**config.mk**
```make
export PLATFORM = asap7
export DESIGN_NAME = stream_packet_rx
export DESIGN_NICKNAME = d
export VERILOG_FILES = /design/src/rtl/stream_packet_rx.sv
export SDC_FILE = /design/constraint.sdc
export NUM_CORES = 1
export LEC_CHECK = 0
export BUFFER_PORTS_ARGS = -buffer_cell BUFx4_ASAP7_75t_R
export CAP_MARGIN = 20
export CORE_ASPECT_RATIO = 1.1
export CORE_MARGIN = 1.5
export CORE_UTILIZATION = 60
export CORNER = WC
export CTS_BUF_LIST = BUFx2_ASAP7_75t_R BUFx4_ASAP7_75t_R BUFx8_ASAP7_75t_R
export DETAILED_ROUTE_END_ITERATION = 16
export GPL_TIMING_DRIVEN = 0
export PLACE_DENSITY = 0.8
export SLEW_MARGIN = 10
export SYNTH_ARGS = -nofsm -noshare
export SYNTH_HDL_FRONTEND = slang
export SYNTH_SLANG_ARGS = --single-unit
```
**constraint.sdc**
```tcl
# times in ps, capacitances in fF
create_clock -name clk_hifreq -period 800 [get_ports clk_hifreq]
set_input_delay 80 -clock clk_hifreq [delete_from_list [all_inputs] [get_ports clk_hifreq]]
set_output_delay 80 -clock clk_hifreq [all_outputs]
set_load 1 [all_outputs]
```
**src/rtl/stream_packet_rx.sv**
```systemverilog
// Packet-write receiver: frames sop/eop words into a FIFO and only
// exposes a packet to the consumer once its eop word has been accepted.
module stream_packet_rx #(
    parameter int DATA_W  = 32,
    parameter int DEPTH   = 16,
    parameter int MAX_PKT = 8
) (
    input  logic                     clk_hifreq,
    input  logic                     rst,
    input  logic                     en,
    input  logic                     wren,
    input  logic                     sop,
    input  logic                     eop,
    input  logic [DATA_W-1:0]        data_in,
    output logic                     rdy,
    output logic                     out_valid,
    output logic [DATA_W-1:0]        data_out,
    output logic                     out_sop,
    output logic                     out_eop,
    input  logic                     rd_en,
    output logic [$clog2(DEPTH):0]   pkt_count,
    output logic [$clog2(DEPTH):0]   used,
    output logic                     drop_err,
    output logic                     ovf_err
);

    localparam int AW = $clog2(DEPTH);
    localparam int PW = AW + 1;
    localparam int LW = $clog2(MAX_PKT) + 1;

    typedef enum logic [1:0] {
        IDLE,
        IN_PKT,
        DISCARD
    } state_t;

    logic [DATA_W+1:0] mem [DEPTH];

    state_t          state;
    state_t          state_n;
    logic [PW-1:0]   wr_ptr;
    logic [PW-1:0]   wr_ptr_n;
    logic [PW-1:0]   commit_ptr;
    logic [PW-1:0]   commit_ptr_n;
    logic [PW-1:0]   rd_ptr;
    logic [PW-1:0]   waddr;
    logic [PW-1:0]   base;
    logic [LW-1:0]   pkt_len;
    logic [LW-1:0]   pkt_len_n;
    logic            acc;
    logic            pop;
    logic            we;
    logic            commit;
    logic            drop;
    logic            start;

    assign used      = wr_ptr - rd_ptr;
    assign rdy       = en & ~rst & (used < PW'(DEPTH));
    assign acc       = wren & rdy;
    assign out_valid = (rd_ptr != commit_ptr);
    assign pop       = rd_en & out_valid;

    assign {out_sop, out_eop, data_out} = mem[rd_ptr[AW-1:0]];

    always_comb begin
        state_n      = state;
        wr_ptr_n     = wr_ptr;
        commit_ptr_n = commit_ptr;
        pkt_len_n    = pkt_len;
        waddr        = wr_ptr;
        base         = wr_ptr;
        we           = 1'b0;
        commit       = 1'b0;
        drop         = 1'b0;
        start        = 1'b0;

        if (acc) begin
            unique case (state)
                IDLE: begin
                    if (sop) start = 1'b1;
                    else     drop  = 1'b1;
                end
                IN_PKT: begin
                    if (sop) begin
                        // restart over the abandoned partial packet
                        drop  = 1'b1;
                        start = 1'b1;
                        base  = commit_ptr;
                    end else if (eop) begin
                        we           = 1'b1;
                        wr_ptr_n     = wr_ptr + 1'b1;
                        commit       = 1'b1;
                        commit_ptr_n = wr_ptr + 1'b1;
                        state_n      = IDLE;
                    end else if (pkt_len < LW'(MAX_PKT - 1)) begin
                        we        = 1'b1;
                        wr_ptr_n  = wr_ptr + 1'b1;
                        pkt_len_n = pkt_len + 1'b1;
                    end else begin
                        wr_ptr_n = commit_ptr;
                        drop     = 1'b1;
                        state_n  = DISCARD;
                    end
                end
                DISCARD: begin
                    if (sop)      start   = 1'b1;
                    else if (eop) state_n = IDLE;
                end
                default: state_n = IDLE;
            endcase
        end

        if (start) begin
            we       = 1'b1;
            waddr    = base;
            wr_ptr_n = base + 1'b1;
            if (eop) begin
                commit       = 1'b1;
                commit_ptr_n = base + 1'b1;
                state_n      = IDLE;
            end else begin
                pkt_len_n = LW'(1);
                state_n   = IN_PKT;
            end
        end
    end

    always_ff @(posedge clk_hifreq) begin
        if (rst) begin
            state      <= IDLE;
            wr_ptr     <= '0;
            commit_ptr <= '0;
            rd_ptr     <= '0;
            pkt_len    <= '0;
            pkt_count  <= '0;
            drop_err   <= 1'b0;
            ovf_err    <= 1'b0;
        end else begin
            state      <= state_n;
            wr_ptr     <= wr_ptr_n;
            commit_ptr <= commit_ptr_n;
            pkt_len    <= pkt_len_n;
            drop_err   <= drop;
            ovf_err    <= wren & ~rdy;
            if (pop) rd_ptr <= rd_ptr + 1'b1;
            unique case ({commit, pop & out_eop})
                2'b10:   pkt_count <= pkt_count + 1'b1;
                2'b01:   pkt_count <= pkt_count - 1'b1;
                default: pkt_count <= pkt_count;
            endcase
        end
    end

    always_ff @(posedge clk_hifreq) begin
        if (we) mem[waddr[AW-1:0]] <= {sop, eop, data_in};
    end

endmodule

```
==> metrics <==
Sequential Area between 150 and 200 um^2; synthesized area approximately 420 um^2; fin crit period around 800 ps; M3 WL post-DR approximately 5.8 mm; WP data required 720 ps; H-tree depth 3; clk sink count between 500 and 600; Layout Area Growth over Synthesis 9.25%; Synth Area per Inst 0.118 um^2; Synth top area share between 40 and 50%; Via-to-Cell Ratio 8.36; pwr/cell area 3670 nW/um^2; buffers plus inverters on the worst setup path 5; die area ~870 um^2; Worst Skew about 11 ps; Nets approximately 3800; flops & latches, synth ~580; final cycle utilization of the critical path between 90 and 100%; most frequent cells in the layout 634 x AO21x1, 576 x DFFHQNx1, 531 x INVx1, 290 x BUFx2, 287 x NAND2x1; startpoint types register; final WL between 10 and 15 mm; Clock transition at path regs roughly 23 ps; Final ANT Viol Nets 0; number of fill cells 3822; Worst setup EP type output port; Yosys top cell by area DFFHQNx1; post-DP HPWL roughly 9 mm; critical path peak fanout 10; fmax roughly 1300 MHz; final instance area ~460 um^2; die width 28.2 um; Hold WC Path Type input port to register; main flop type after synthesis DFFHQNx1; IO Count between 80 and 90; Post-Syn Nets about 3600; Slowest cell on crit path DFFHQNx1; vias in the first global route a little under 30000; vias post-DR 33700; Hold Vio Cnt, Final 0; antenna fix cells 0; drt drc 0; biggest area contributors in the synthesized netlist DFFHQNx1 40%, AO21x1 13%, OA211x2 6.9%; Slew @ Worst Pin 163 ps; Tot Pwr roughly 1.7 mW; Core ar. 693 um^2; Area after DPL about 440 um^2; Seq/Total Area, Yosys between 40% and 50%; Port Buf Inserts 85; crit-path cells BUFx2, BUFx2, BUFx2, BUFx2, AO21x1, AO21x1, AO21x1, BUFx4; Ys Warns 1; fraction of layout cells with a size suffix above 1 29.7%; Congestion Overflow GR 0; Num CTS Buffers between 70 and 80; Chip Height slightly above 30 um; drt wl/cell roughly 2.9 um; Detailed Route Iter0 Violations 970; footprint of the multi-input gates approximately 200 um^2; CP peak stage delay between 100 and 150 ps; Skew-Pair Late Insertion Delay around 130 ps; setup violators final 0; wl on M2 roughly 3.8 mm; commonest non-fill, non-tap cell in the layout AO21x1; Peak VDD IR approximately 1.8 mV; GR Util All Layers 15.9%; CTS root buffer BUFx8; CTS tree done; Leak Pwr about 6500 nW; RR Startpoint wr_ptr[0]$_SDFFE_PP0P_; M4 WL about 1.7 mm; max layer used M7; Rel. slew slack between 40% and 50%; Slew Limit Fails 0; setup TNS 0 ps; library cells used by synthesis 40; row cnt approximately 100; status complete, no violations; Starting Density about three fifths; critical path's top delay family buffers and inverters; routability cong. about 0.63; first-pass GRT wire length roughly 17 mm; fraction of registers with async set/reset 0%; Setup Crit Path Kind register to output port; drt pass-1 iters 5; Longest Clk Path Bufs 3; Syn Inst Count approximately 3500; Max-Cap Viols 0; Worst path most repeated cell BUFx2; worst reg-to-reg setup slack between 8 and 9 ps; Worst Hold Launch rd_en; Crit path arrival time between 700 and 800 ps; largest net degree at the start of global routing 12; utilization after layout between 60% and 70%; hold slack final between 20 and 25 ps
-- state kept, by name, indices dropped and copies added, names as in the netlist, named ones only --
register and flops:
rd_ptr 5, drop_err 1, state 2, ovf_err 1, commit_ptr 5, pkt_len 4, wr_ptr 5, mem 544
pkt_count 5
-- tightest hold or removal path, cell delays in order --
cell and delay [ps]:
BUFx4 36, AO21x1 35, AND3x1 25
-- synth_stat cells, types with 4 or more instances --
master / instances
AO21x1: 634
DFFHQNx1: 576
INVx1: 532
BUFx2: 293
NAND2x1: 292
AND3x1: 261
OA211x2: 248
OA21x2: 220
AND4x1: 174
OR3x1: 85
BUFx3: 47
NOR2x1: 42
AOI21x1: 24
AND2x2: 16
XNOR2x2: 14
AO21x2: 11
XOR2x2: 7
BUFx6f: 6
NAND3x1: 6
OR2x2: 6
AND5x1: 5
AOI221x1: 5
OR4x1: 5
AOI211x1: 4
FAx1: 4
NAND2x2: 4
OAI21x1: 4
OR5x1: 4
-- where the power goes --
group | internal [mW] | leakage (nW) | switching, mW
logic | 0.182 | 4660 | 0.156
clock network | 0.343 | 349 | 0.249
registers | 0.725 | 1520 | 0.0186
total | 1.25 | 6520 | 0.423
-- stage by stage --
step,setup slack (ps),std cells
3_5_place_dp,-70.9,3889
4_1_cts,1.18,4027
6_report,4.77,4033
2_1_floorplan,58.4,3548
3_3_place_gp,-65.0,3889
5_1_grt,-0.879,4033
-- timing repair --
| action | 4_1_cts | 5_1_grt |
|---|---|---|
| hold endpoints to repair | 1 | 0 |
| setup buffers | 7 | 7 |
| setup endpoints to repair | 356 | 375 |
| hold buffers | 1 | 0 |
| pin swaps | 5 | 4 |
| resized for setup | 27 | 38 |
-- metal layers --
layer,track usage (%),up-vias
M2,35.4,18000
M4,3.81,357
M5,3.94,20
M7,0.168,-
M6,0,6
M3,33.8,3038
M1,-,12300
-- worst paths after layout --
| kind | to | cells past startpoint |
|---|---|---|
| worst max register to register | mem[2][16]$_DFFE_PP_ | 14 |
| worst max-delay path | data_out[20] | 8 |
| worst min-delay path | rd_ptr[0]$_SDFFE_PP0P_ | 3 |
| worst min register to register | mem[10][32]$_DFFE_PP_ | 1 |
-- kinds of logic (layout without fill, tap and decap cells) --
kind of cell / after synthesis / after routing / share of synthesized area [%]
flops: 576 / 576 / 40.0
simple gates: 903 / 903 / 19.7
fa+ha+maj: 6 / 6 / 0.257
compound gates: 1159 / 1159 / 27.2
xor+xnor: 21 / 21 / 0.803
buf+inv: 883 / 1112 / 11.9
-- area by class of cell --
| cell class | instances | share of cell area, % |
|---|---|---|
| inverter | 534 | 5.11 |
| multi-input combinational | 2089 | 44.1 |
| clock inverter | 8 | 0.169 |
| tap | 256 | 1.63 |
| timing repair buffer | 100 | 2.21 |
| clock buffer | 122 | 4.08 |
| buffer | 348 | 6.05 |
| sequential | 576 | 36.6 |
Power figures use the tool's default switching activity.
